$ cat src/rtl/count_capture.sv
// rtl/count_capture.sv - edge-triggered counter snapshot into a FWFT FIFO with drop tracking
module count_capture #(
   parameter int CW    = 32,
   parameter int DEPTH = 4,
   parameter int DW    = 8
) (
   input  logic                     clk,
   input  logic                     rst,
   input  logic [CW-1:0]            count_in,
   input  logic                     evt_in,
   input  logic [1:0]               edge_sel,
   output logic [CW-1:0]            ts_data,
   output logic                     ts_valid,
   input  logic                     ts_ready,
   output logic [$clog2(DEPTH):0]   level,
   output logic                     overflow,
   output logic [DW-1:0]            drop_cnt,
   input  logic                     clr_ovf
);

   localparam int AW = $clog2(DEPTH);
   localparam int LW = AW + 1;
   localparam logic [LW-1:0] FULL_LVL = LW'(DEPTH);
   localparam logic [DW-1:0] DROP_MAX = {DW{1'b1}};

   logic [CW-1:0] mem [DEPTH];
   logic [AW-1:0] wr_ptr;
   logic [AW-1:0] rd_ptr;
   logic          armed;
   logic          evt_d;
   logic          rise;
   logic          fall;
   logic          hit;
   logic          full;
   logic          pop;
   logic          push;
   logic          drop;

   // armed gates the first post-reset cycle so a high evt_in is not seen as an edge
   assign rise = evt_in & ~evt_d;
   assign fall = ~evt_in & evt_d;
   assign hit  = armed & ((edge_sel[0] & rise) | (edge_sel[1] & fall));

   assign ts_valid = (level != '0);
   assign ts_data  = mem[rd_ptr];
   assign full     = (level == FULL_LVL);
   assign pop      = ts_valid & ts_ready;
   assign push     = hit & (~full | pop);
   assign drop     = hit & full & ~pop;

   always_ff @(posedge clk) begin
      if (rst) begin
         for (int i = 0; i < DEPTH; i++) begin
            mem[i] <= '0;
         end
         wr_ptr   <= '0;
         rd_ptr   <= '0;
         level    <= '0;
         armed    <= 1'b0;
         evt_d    <= 1'b0;
         overflow <= 1'b0;
         drop_cnt <= '0;
      end else begin
         armed <= 1'b1;
         evt_d <= evt_in;

         if (push) begin
            mem[wr_ptr] <= count_in;
            wr_ptr      <= wr_ptr + AW'(1);
         end
         if (pop) begin
            rd_ptr <= rd_ptr + AW'(1);
         end

         if (push & ~pop) begin
            level <= level + LW'(1);
         end else if (pop & ~push) begin
            level <= level - LW'(1);
         end

         // a drop in the same cycle as clr_ovf restarts the count at one
         if (drop) begin
            overflow <= 1'b1;
            if (clr_ovf) begin
               drop_cnt <= DW'(1);
            end else if (drop_cnt != DROP_MAX) begin
               drop_cnt <= drop_cnt + DW'(1);
            end
         end else if (clr_ovf) begin
            overflow <= 1'b0;
            drop_cnt <= '0;
         end
      end
   end

endmodule

$ cat config.mk
export PLATFORM = asap7
export DESIGN_NAME = count_capture
export DESIGN_NICKNAME = d
export VERILOG_FILES = /design/src/rtl/count_capture.sv
export SDC_FILE = /design/constraint.sdc
export NUM_CORES = 1
export LEC_CHECK = 0
export BUFFER_PORTS_ARGS = -buffer_cell BUFx2_ASAP7_75t_R
export CAP_MARGIN = 15
export CORE_UTILIZATION = 58
export CORNER = TC
export CTS_CLUSTER_SIZE = 8
export DETAILED_ROUTE_END_ITERATION = 12
export GPL_TIMING_DRIVEN = 0
export PLACE_DENSITY = 0.79
export SYNTH_ARGS = -nofsm -noshare
export SYNTH_HDL_FRONTEND = slang
export SYNTH_SLANG_ARGS = --single-unit
export TNS_END_PERCENT = 30
$ cat constraint.sdc
# times in ps, capacitances in fF
create_clock -name clk -period 310 [get_ports clk]
set_clock_uncertainty 5 [all_clocks]
set_input_delay 62 -clock clk [delete_from_list [all_inputs] [get_ports clk]]
set_output_delay 62 -clock clk [all_outputs]
set_load 1 [all_outputs]
* Word level (Yosys, flattened, before mapping) *
Memories as Yosys holds them, arrays and structs flattened. A register that Yosys moved wholly into a read port is not among the register bits.
Cells that the tools add are included.

operators by class
  equal/unequal tests = 2
  bitwise gates (word level) = 18
  reduce and logical (&&, ||, !) cells = 6
  add/subtract/negate cells = 5
  muxes and demuxes = 19

operator list
  operator               count
  $mux W32               1
  $mux W8                4
  $reduce_or A32 Y1      1
  $and A1 B1 Y1          11
  $mux W1                9
  $add A8 B1 Y8 const B  1
  $ne A8 B8 Y1 const B   1
  $mux W2                3
  $mux W3                2
  $reduce_bool A2 Y1     3
  $not A1 Y1             5
  $add A2 B1 Y2 const B  2
  $add A3 B1 Y3 const B  1
  $eq A3 B3 Y1 const B   1
  $reduce_bool A3 Y1     1
  $sub A3 B1 Y3 const B  1
  $or A1 B1 Y1           2
  $reduce_and A2 Y1      1

storage, ports and cells
  output and inout port bits = 45
  flip-flop bits (word level) = 18
  bits of input ports = 39
  logic and storage cells = 58
  memories = 1
  memory bits (writable) = 128

memory list
  memory  words  bits a word  rd ports  clocked after memory_dff  wr ports  line  source
  mem     4      32           1         1                         4         26    logic [CW-1:0] mem [DEPTH];

* Logic depth before layout (Yosys ltp) *
Gate-level depths: netlist of the first run.

  depth in word-level cells = 11
  depth in mapped cells = 8
  mapped depth without buffers = 5

* Least setup slack after synthesis of the first run *
OpenSTA, ideal clock, no wires.

  path kind = input-to-reg
  start point = input port rst
  end point = memory mem[0][0]
  data required time = 287.5 ps
  path buffers = 3
  stages = 8
  setup time = 17.5 ps
  arrival time = 252.6 ps
  path slack = 34.9 ps
  cell sequence = BUFx3 INVx1 NAND2x1 OR5x1 BUFx3 BUFx6f OAI21x1 OA21x2

RTL lines
  item             line  source
  start, declared  8     input logic rst,
  end, declared    26

==> impl_metrics.yaml, run 1 <==
yosys:
  synth_area_um2: 100.6
  ys_types: 34
  synth_xor_area_frac: 0.003189
  ys_seq_elements: 148
  synthesis.nets: 790
  yosysWarnings: 1
  avgSynthCellArea_um2: 0.1339
  yosys.area_share.simple: 0.1033
  synth_fa_ha_area_frac: 0
  synthArstFlopShare: 0
  synth_comb_area_leader: "compound AO/OA/AOI/OAI gates"
  synth_compound_area_frac: 0.3582
  yosysSeqAreaShare: 0.4290
  synth_cells: 751
  ys.flop_type: "DFFHQNx1"
detailed_routing:
  postRouteAntennaNets: 0
  avgRoutedWirePerCell_um: 2.072
  drc: 0
  routed_wl_um: 2066
  drtIter0Drc: 89
  via_count: 7085
  post_drt_via_cell_ratio: 7.106
  dr.pass1.iters: 4
placed_design:
  placed_area_um2: 109.4
  dpl.cell_count: 929
  io_buffer_count: 82
  routabilityCongestion: 0.5539
  dp_hpwl_um: 1443
clocking:
  htreeDepth: 4
  cts-root-buf: "BUFx4"
  clk_pin_slew_ps: 16
  clockBufferDepth: 2
  insertion_delay_ps: 86
  clock_sinks: 148
  cts_tree: "done"
  cts_inserted_buffers: 17
setup_path:
  worstPathCellList: "BUFx6f, BUFx3, NOR2x1, AO21x1, AO21x1, BUFx2"
  worst_ep_required_time_ps: 243
  critPathMaxStageDelay_ps: 58
  timing.critical_path.mode_cell: "AO21x1"
  cp-end-kind: "output pin"
  start_kind: "flop"
  worstSetupPathType: "flop to output pin"
  worstPathArrival_ps: 295
  path_max_fanout: 10
  slowest_stage: "DFFHQNx1"
  cp_top_family: "buffers and inverters"
  cp_num_buf_inv: 3
sta:
  fin_crit_sh: 1.166
  timing.hold.ws_ps: 11.72
  setup_slack_ps: -51.60
  max_slew.worst_pin.slew_ps: 68.58
  slew_viol_final: 0
  fin_crit_ps: 361.6
  slew_headroom: 0.7857
  hold_violations: 0
  rsz0062_at_grt: "yes"
  setup_viol: 32
  fmax_mhz: 2765
floorplanning:
  fp.dieH_um: 15.17
  ios: 84
  die_area_um2: 230.1
  rows: 48
  core_um2: 170.1
  die_w_um: 15.17
  initial_core_util: 0.5915
layout:
  area_delta_synth_final_pct: 18.76
  utilization: 0.7024
  drive_gt1_frac: 0.4417
  n_fill_cell: 838
  final_cell_area_um2: 119.5
  antenna_cells: 0
  final_cells: 997
  fin_nets: 927
power:
  total_power_mw: 1.385
  power_leakage_nw: 127.5
  powerDensity_mw_per_mm2: 11590
  ir_drop_uv: 4778
run_status:
  violations: "negative setup slack"
  outcome: "complete, but fails checks"
global_route:
  grt_first_pass_wirelength_um: 3358
  grt_max_degree: 17
  track_usage: 0.1147
  overflow: 0
  grt_pass1_vias: 6978
job:
  max_cap_violations: 0
worst_hold_path:
  hp-class: "primary input to flop"
==> report_power, final <==
part	switching (mW)	total, mW	leakage [nW]	internal (mW)
clock	0.227	0.672	10.2	0.445
sequential	0.00839	0.593	32.5	0.584
combinational	0.0604	0.120	84.7	0.0597
total	0.296	1.39	127	1.09
==> cell type report <==
cell class	count	area, um^2	share of cell area
buffer	59	6.211	0.05200
clock buffer	27	6.401	0.05358
clock inverter	5	0.3937	0.003295
inverter	114	5.074	0.04248
multi-input combinational	430	46.74	0.3913
sequential	148	43.16	0.3613
tap	96	2.799	0.02343
timing repair buffer	118	8.675	0.07262
==> synth_stat cells, drive strengths merged, types with 2 or more instances <==
| cell type | instances | share of area |
|---|---|---|
| OR3 | 6 | 0.0052 |
| OA21 | 70 | 0.071 |
| OR2 | 5 | 0.0043 |
| AO22 | 66 | 0.095 |
| AO21 | 64 | 0.056 |
| OA211 | 40 | 0.046 |
| NOR2 | 39 | 0.034 |
| NAND2 | 38 | 0.033 |
| DFFHQN | 148 | 0.43 |
| AND3 | 6 | 0.0052 |
| INV | 114 | 0.050 |
| AND4 | 4 | 0.0042 |
| OR5 | 3 | 0.0035 |
| NOR3 | 2 | 0.0032 |
| AND2 | 5 | 0.0049 |
| BUF | 59 | 0.056 |
| OR4 | 4 | 0.0042 |
| OAI21 | 69 | 0.080 |
==> logic make-up after synthesis <==
logic type / count (synthesis)
compound gates: 315
flops: 148
xor+xnor: 2
buf+inv: 173
simple gates: 113
==> stage by stage <==
stage          setup TNS [ps]  worst slack (ps)
3_5_place_dp           -25.08            -2.840
4_1_cts                 -1514            -50.26
2_1_floorplan               0             34.90
3_3_place_gp                0             2.501
5_1_grt                 -1815            -60.21
6_report                -1528            -51.60
==> cell usage in the layout (no fill, tap or decap), types with 2 or more instances in the layout <==
cell type,Yosys,routed
AO21x1,64,64
OR4x1,3,3
AO22x2,60,60
DFFHQNx1,148,148
NAND2x1,38,38
OA211x2,40,40
INVx1,111,111
BUFx2,29,129
BUFx4f,0,4
INVx3,3,7
AND2x2,4,4
NOR3x1,2,2
AND3x1,6,6
BUFx6f,15,18
AND4x1,3,3
OR2x2,5,5
AO22x1,6,6
OR5x1,3,3
OR3x1,6,6
NOR2x1,39,39
OAI21x1,69,69
OA21x2,70,70
BUFx24,0,5
BUFx3,15,27
BUFx10,0,19
==> sequential cells by signal, summed over array words and instances, names as in the netlist, named ones only <==
register  cells
armed         1
wr_ptr        2
overflow      1
drop_cnt      8
rd_ptr        2
level         3
mem         128
evt_d         1
==> per-layer routing <==
layer	vias up	global-route usage	routed length, um
M5	0	0.02926	47
M3	366	0.2440	1062
M6	0	0	0
M4	60	0.03709	188
M2	3827	0.2456	767
M7	-	0	0
M1	2832	-	-
==> worst reg2reg max path: stages (launching register included) <==
cell and delay (ps):
DFFHQNx1 79, INVx3 16, AND4x2 25, OR4x2 59, NOR2x1 30, BUFx3 37
AO22x2 32
==> worst paths after layout <==
check / slack, ps / end / depth (start not counted) / start
max: -52 / ts_data[13] / 6 / flop
min: 12 / evt_d / 3 / evt_in
max reg2reg: 13 / mem[3][17] / 6 / level[2]
min reg2reg: 58 / mem[3][26] / 2 / mem[3][26]
==> timing repair <==
item,in CTS,in global routing
hold buffers,33,2
setup buffers,1,0
endpoints found under the setup margin,32,32
hold endpoints to repair,90,5
resized for setup,28,0
Power figures use the tool's default switching activity.
==> inputs of run 2 (changes only) <==
==> constraint.sdc (replaced) <==
# times in ps, capacitances in fF
create_clock -name clk -period 425 [get_ports clk]
set_clock_uncertainty 5 [all_clocks]
set_input_delay 21.25 -clock clk [delete_from_list [all_inputs] [get_ports clk]]
set_output_delay 21.25 -clock clk [all_outputs]
set_load 1 [all_outputs]
==> impl_metrics.yaml, run 2 (same netlist as run 1, synthesis figures left out) <==
clocking:
  cts_setup_buffers: 0
  insertion_delay_ps: 84
  htreeDepth: 4
  clockBufferDepth: 2
  cts_inserted_buffers: 17
  cts_hold_buf: 137
  clk_pin_slew_ps: 16
  cts_tree: "done"
  clock_sinks: 148
  ctsResizeCount: 0
  cts-root-buf: "BUFx4"
job:
  max_cap_violations: 0
layout:
  fin_nets: 1028
  n_fill_cell: 819
  regArea_um2: 43.16
  top_regs: "mem (128), drop_cnt (8), level (3)"
  multi_input_area_um2: 46.74
  drive_gt1_frac: 0.4980
  final_cell_mix: "BUFx2 (248), DFFHQNx1 (148), INVx1 (111)"
  largest_reg_flops: 128
  regMostFlops: "mem"
  antenna_cells: 0
  area_delta_synth_final_pct: 25.41
  layout_commonest_cell: "BUFx2"
setup_path:
  worst_ep_required_time_ps: 399
  cp-end-kind: "output pin"
  worstSetupPathType: "flop to output pin"
  path_max_fanout: 10
  worstPathArrival_ps: 327
  start_kind: "flop"
detailed_routing:
  drc: 0
  dr_wl_m4_um: 207
  wl_m3_um: 1165
  post_drt_via_cell_ratio: 6.981
  top_layer: "M5"
  drtIter0Drc: 113
  avgRoutedWirePerCell_um: 2.011
  routed_wl_um: 2208
  via_count: 7665
  postRouteAntennaNets: 0
  dr.pass1.iters: 4
  wl_m2_um: 787
placed_design:
  io_buffer_count: 82
  dp_hpwl_um: 1443
  place_ws_ps: 132.0
  routabilityCongestion: 0.5539
global_route:
  grt_pass1_vias: 7520
  track_usage: 0.1223
  grt_max_degree: 17
  grt_first_pass_wirelength_um: 3595
  overflow: 0
sta:
  max_slew.worst_pin.slew_ps: 69.16
  rsz0062_at_grt: "no"
  setup_tns_ps: 0
  setup_viol: 0
  fmax_mhz: 2833
  hold_violations: 0
  setup_slack_ps: 71.97
  slew_viol_final: 0
  fin_crit_sh: 0.8307
  timing.hold.ws_ps: 4.138
  slew_headroom: 0.7839
  fin_crit_ps: 353.0
floorplanning:
  die_area_um2: 230.1
  core_um2: 170.1
  ios: 84
  rows: 48
  initial_core_util: 0.5915
  fp.dieH_um: 15.17
  die_w_um: 15.17
power:
  powerDensity_mw_per_mm2: 8094
  power_leakage_nw: 133.9
  total_power_mw: 1.021
  ir_drop_uv: 3583
run_status:
  outcome: "finished clean"
worst_hold_path:
  hp-class: "primary input to flop"
[run 2: changes by cell type in the layout (fill, tap and decap cells not counted), sizes merged]
cell,change
BUF,+101
[run 2: metrics by stage]
stage               cells  cell area, um^2  utilization
global placement      929            109.4       0.6431
detailed placement    929            109.4       0.6431
floorplan             751            100.6            -
CTS                  1098            126.1       0.7418
global route         1098            126.1       0.7418
finish               1098            126.1       0.7418
[run 2: worst paths after layout]
check,to,from,slack [ps],depth (start not counted)
hold / removal,armed,rst,4,4
setup reg to reg,mem[3][14],level[2],111,7
setup / recovery,ts_data[29],flop,72,6
hold reg to reg,mem[3][26],mem[3][26],58,2
[run 2: final cells by class]
type,instances,share of cell area
Timing Repair Buffer,219,0.1266
Clock inverter,5,0.003121
Buffer,59,0.04450
Inverter,114,0.04022
Clock buffer,27,0.05074
Tap cell,96,0.02219
Multi-Input combinational cell,430,0.3706
Sequential cell,148,0.3421
[run 2: critical path, cell delays in order, from the launching register on]
cell and delay, ps:
DFFHQNx1 54, BUFx2 35, BUFx2 51, NAND2x1 15
OA211x2 38, AO21x1 23, BUFx2 21
[run 2: where the power goes]
part / switching [mW] / total (mW) / leakage, nW / internal, mW
Clock: 0.166 / 0.490 / 10.2 / 0.324
Combinational: 0.0470 / 0.0980 / 91.1 / 0.0509
Sequential: 0.00633 / 0.433 / 32.5 / 0.426
[run 2: metal layers]
metal  vias up  global-route usage
M1        3034                   -
M2        4124              0.2573
M3         444              0.2672
M4          63             0.03726
M5           0             0.02944
M6           0                   0
M7           -                   0
==> inputs of run 3 (changes only) <==
- clock period: 425 -> 330 ps (I/O delays scaled with it)
==> impl_metrics.yaml, run 3 (same netlist as run 1, synthesis figures left out) <==
placed_design:
  io_buffer_count: 82
  routabilityCongestion: 0.5539
  dp_hpwl_um: 1443
  place_ws_ps: 36.98
clocking:
  clock_sinks: 148
  cts_inserted_buffers: 17
  insertion_delay_ps: 84
  cts_tree: "done"
  clockBufferDepth: 2
  htreeDepth: 4
  clk_pin_slew_ps: 16
  cts-root-buf: "BUFx4"
job:
  max_cap_violations: 0
setup_path:
  start_kind: "flop"
  cp-end-kind: "output pin"
  r2r-start: "level[2]"
  r2r_cells: 7
  worstSetupPathType: "flop to output pin"
  r2r_slack_ps: 18
  path_max_fanout: 10
  worst_ep_required_time_ps: 309
  worstPathArrival_ps: 300
  r2r_end: "mem[3][14]"
floorplanning:
  die_area_um2: 230.1
  initial_core_util: 0.5915
  rows: 48
  core_um2: 170.1
  fp.dieH_um: 15.17
  die_w_um: 15.17
  ios: 84
detailed_routing:
  dr.pass1.iters: 4
  drc: 0
  routed_wl_um: 2221
  via_count: 7750
  avgRoutedWirePerCell_um: 2.015
  drtIter0Drc: 133
  postRouteAntennaNets: 0
  post_drt_via_cell_ratio: 7.033
layout:
  final_cell_mix: "BUFx2 (243), DFFHQNx1 (148), INVx1 (111)"
  area_delta_synth_final_pct: 25.98
  largest_reg_flops: 128
  layout_commonest_cell: "BUFx2"
  multi_input_area_um2: 46.74
  fin_nets: 1032
  regMostFlops: "mem"
  n_fill_cell: 827
  drive_gt1_frac: 0.5000
  top_regs: "mem (128), drop_cnt (8), level (3)"
  regArea_um2: 43.16
  antenna_cells: 0
worst_hold_path:
  min_to: "level[2]"
  hp-class: "primary input to flop"
  worstHoldStart: "ts_ready"
  whs_path_depth: 5
global_route:
  grt_first_pass_wirelength_um: 3609
  grt_max_degree: 17
  track_usage: 0.1227
  overflow: 0
  grt_pass1_vias: 7539
sta:
  fmax_mhz: 3112
  setup_viol: 0
  timing.hold.ws_ps: 4.699
  rsz0062_at_grt: "yes"
  setup_slack_ps: 8.663
  fin_crit_sh: 0.9737
  max_slew.worst_pin.slew_ps: 67.92
  fin_crit_ps: 321.3
  hold_violations: 0
  slew_headroom: 0.7877
  slew_viol_final: 0
run_status:
  outcome: "finished clean"
power:
  ir_drop_uv: 4626
  powerDensity_mw_per_mm2: 10390
  power_leakage_nw: 135.3
-- run 3: power by group --
part / switching, mW / total (mW) / internal (mW) / leakage (nW)
sequential: 0.00787 / 0.557 / 0.549 / 32.5
combinational: 0.0612 / 0.128 / 0.0665 / 92.5
clock: 0.215 / 0.632 / 0.417 / 10.2
total: 0.284 / 1.32 / 1.03 / 135
-- run 3: how the worst max path moves through the flow --
stage | depth (start not counted) | endpoint
after floorplan | 7 | mem[0][0]
after global placement | 6 | mem[3][21]
after detailed placement | 6 | mem[3][18]
after CTS | 6 | ts_data[16]
after global routing | 6 | ts_data[29]
final | 6 | ts_data[29]
-- run 3: area by class of cell --
| cell class | instances | area share |
|---|---|---|
| multi-input combinational | 430 | 0.3689 |
| buffer | 59 | 0.04637 |
| tap | 96 | 0.02209 |
| timing repair buffer | 223 | 0.1284 |
| sequential | 148 | 0.3406 |
| inverter | 114 | 0.04004 |
| clock buffer | 27 | 0.05051 |
| clock inverter | 5 | 0.003107 |
-- run 3: critical path, stage by stage, from the launching register on --
cell      delay [ps]
DFFHQNx1          54
BUFx3             32
BUFx6f            31
NAND2x1           12
OA211x2           36
AO21x1            23
BUFx2             21
-- run 3: through the flow --
| step | TNS, ps | util | std cells | power [mW] | instance area [um^2] |
|---|---|---|---|---|---|
| 2_1_floorplan | 0 | - | 751 | 0.6433 | 100.6 |
| 3_3_place_gp | 0 | 0.6431 | 929 | 0.6767 | 109.4 |
| 3_5_place_dp | 0 | 0.6431 | 929 | 0.6781 | 109.4 |
| 4_1_cts | 0 | 0.7447 | 1102 | 1.318 | 126.6 |
| 5_1_grt | -17.03 | 0.7451 | 1102 | 1.340 | 126.7 |
| 6_report | 0 | 0.7451 | 1102 | 1.317 | 126.7 |
-- run 3: routing by layer --
layer,track usage,routed length (um),part of all wire,vias up
M1,-,-,-,3042
M2,0.2594,794,0.36,4172
M3,0.2673,1163,0.52,473
M4,0.03743,215,0.097,63
M5,0.02944,47,0.021,0
M6,0,0,0,0
M7,0,0,0,-
-- run 3: timing repair --
| item | in CTS | in global routing |
|---|---|---|
| endpoints found under the hold margin | 145 | 0 |
| setup buffers | 1 | 0 |
| setup endpoints to repair | 32 | 23 |
| gates resized for setup | 10 | 3 |
| hold buffers | 140 | 0 |
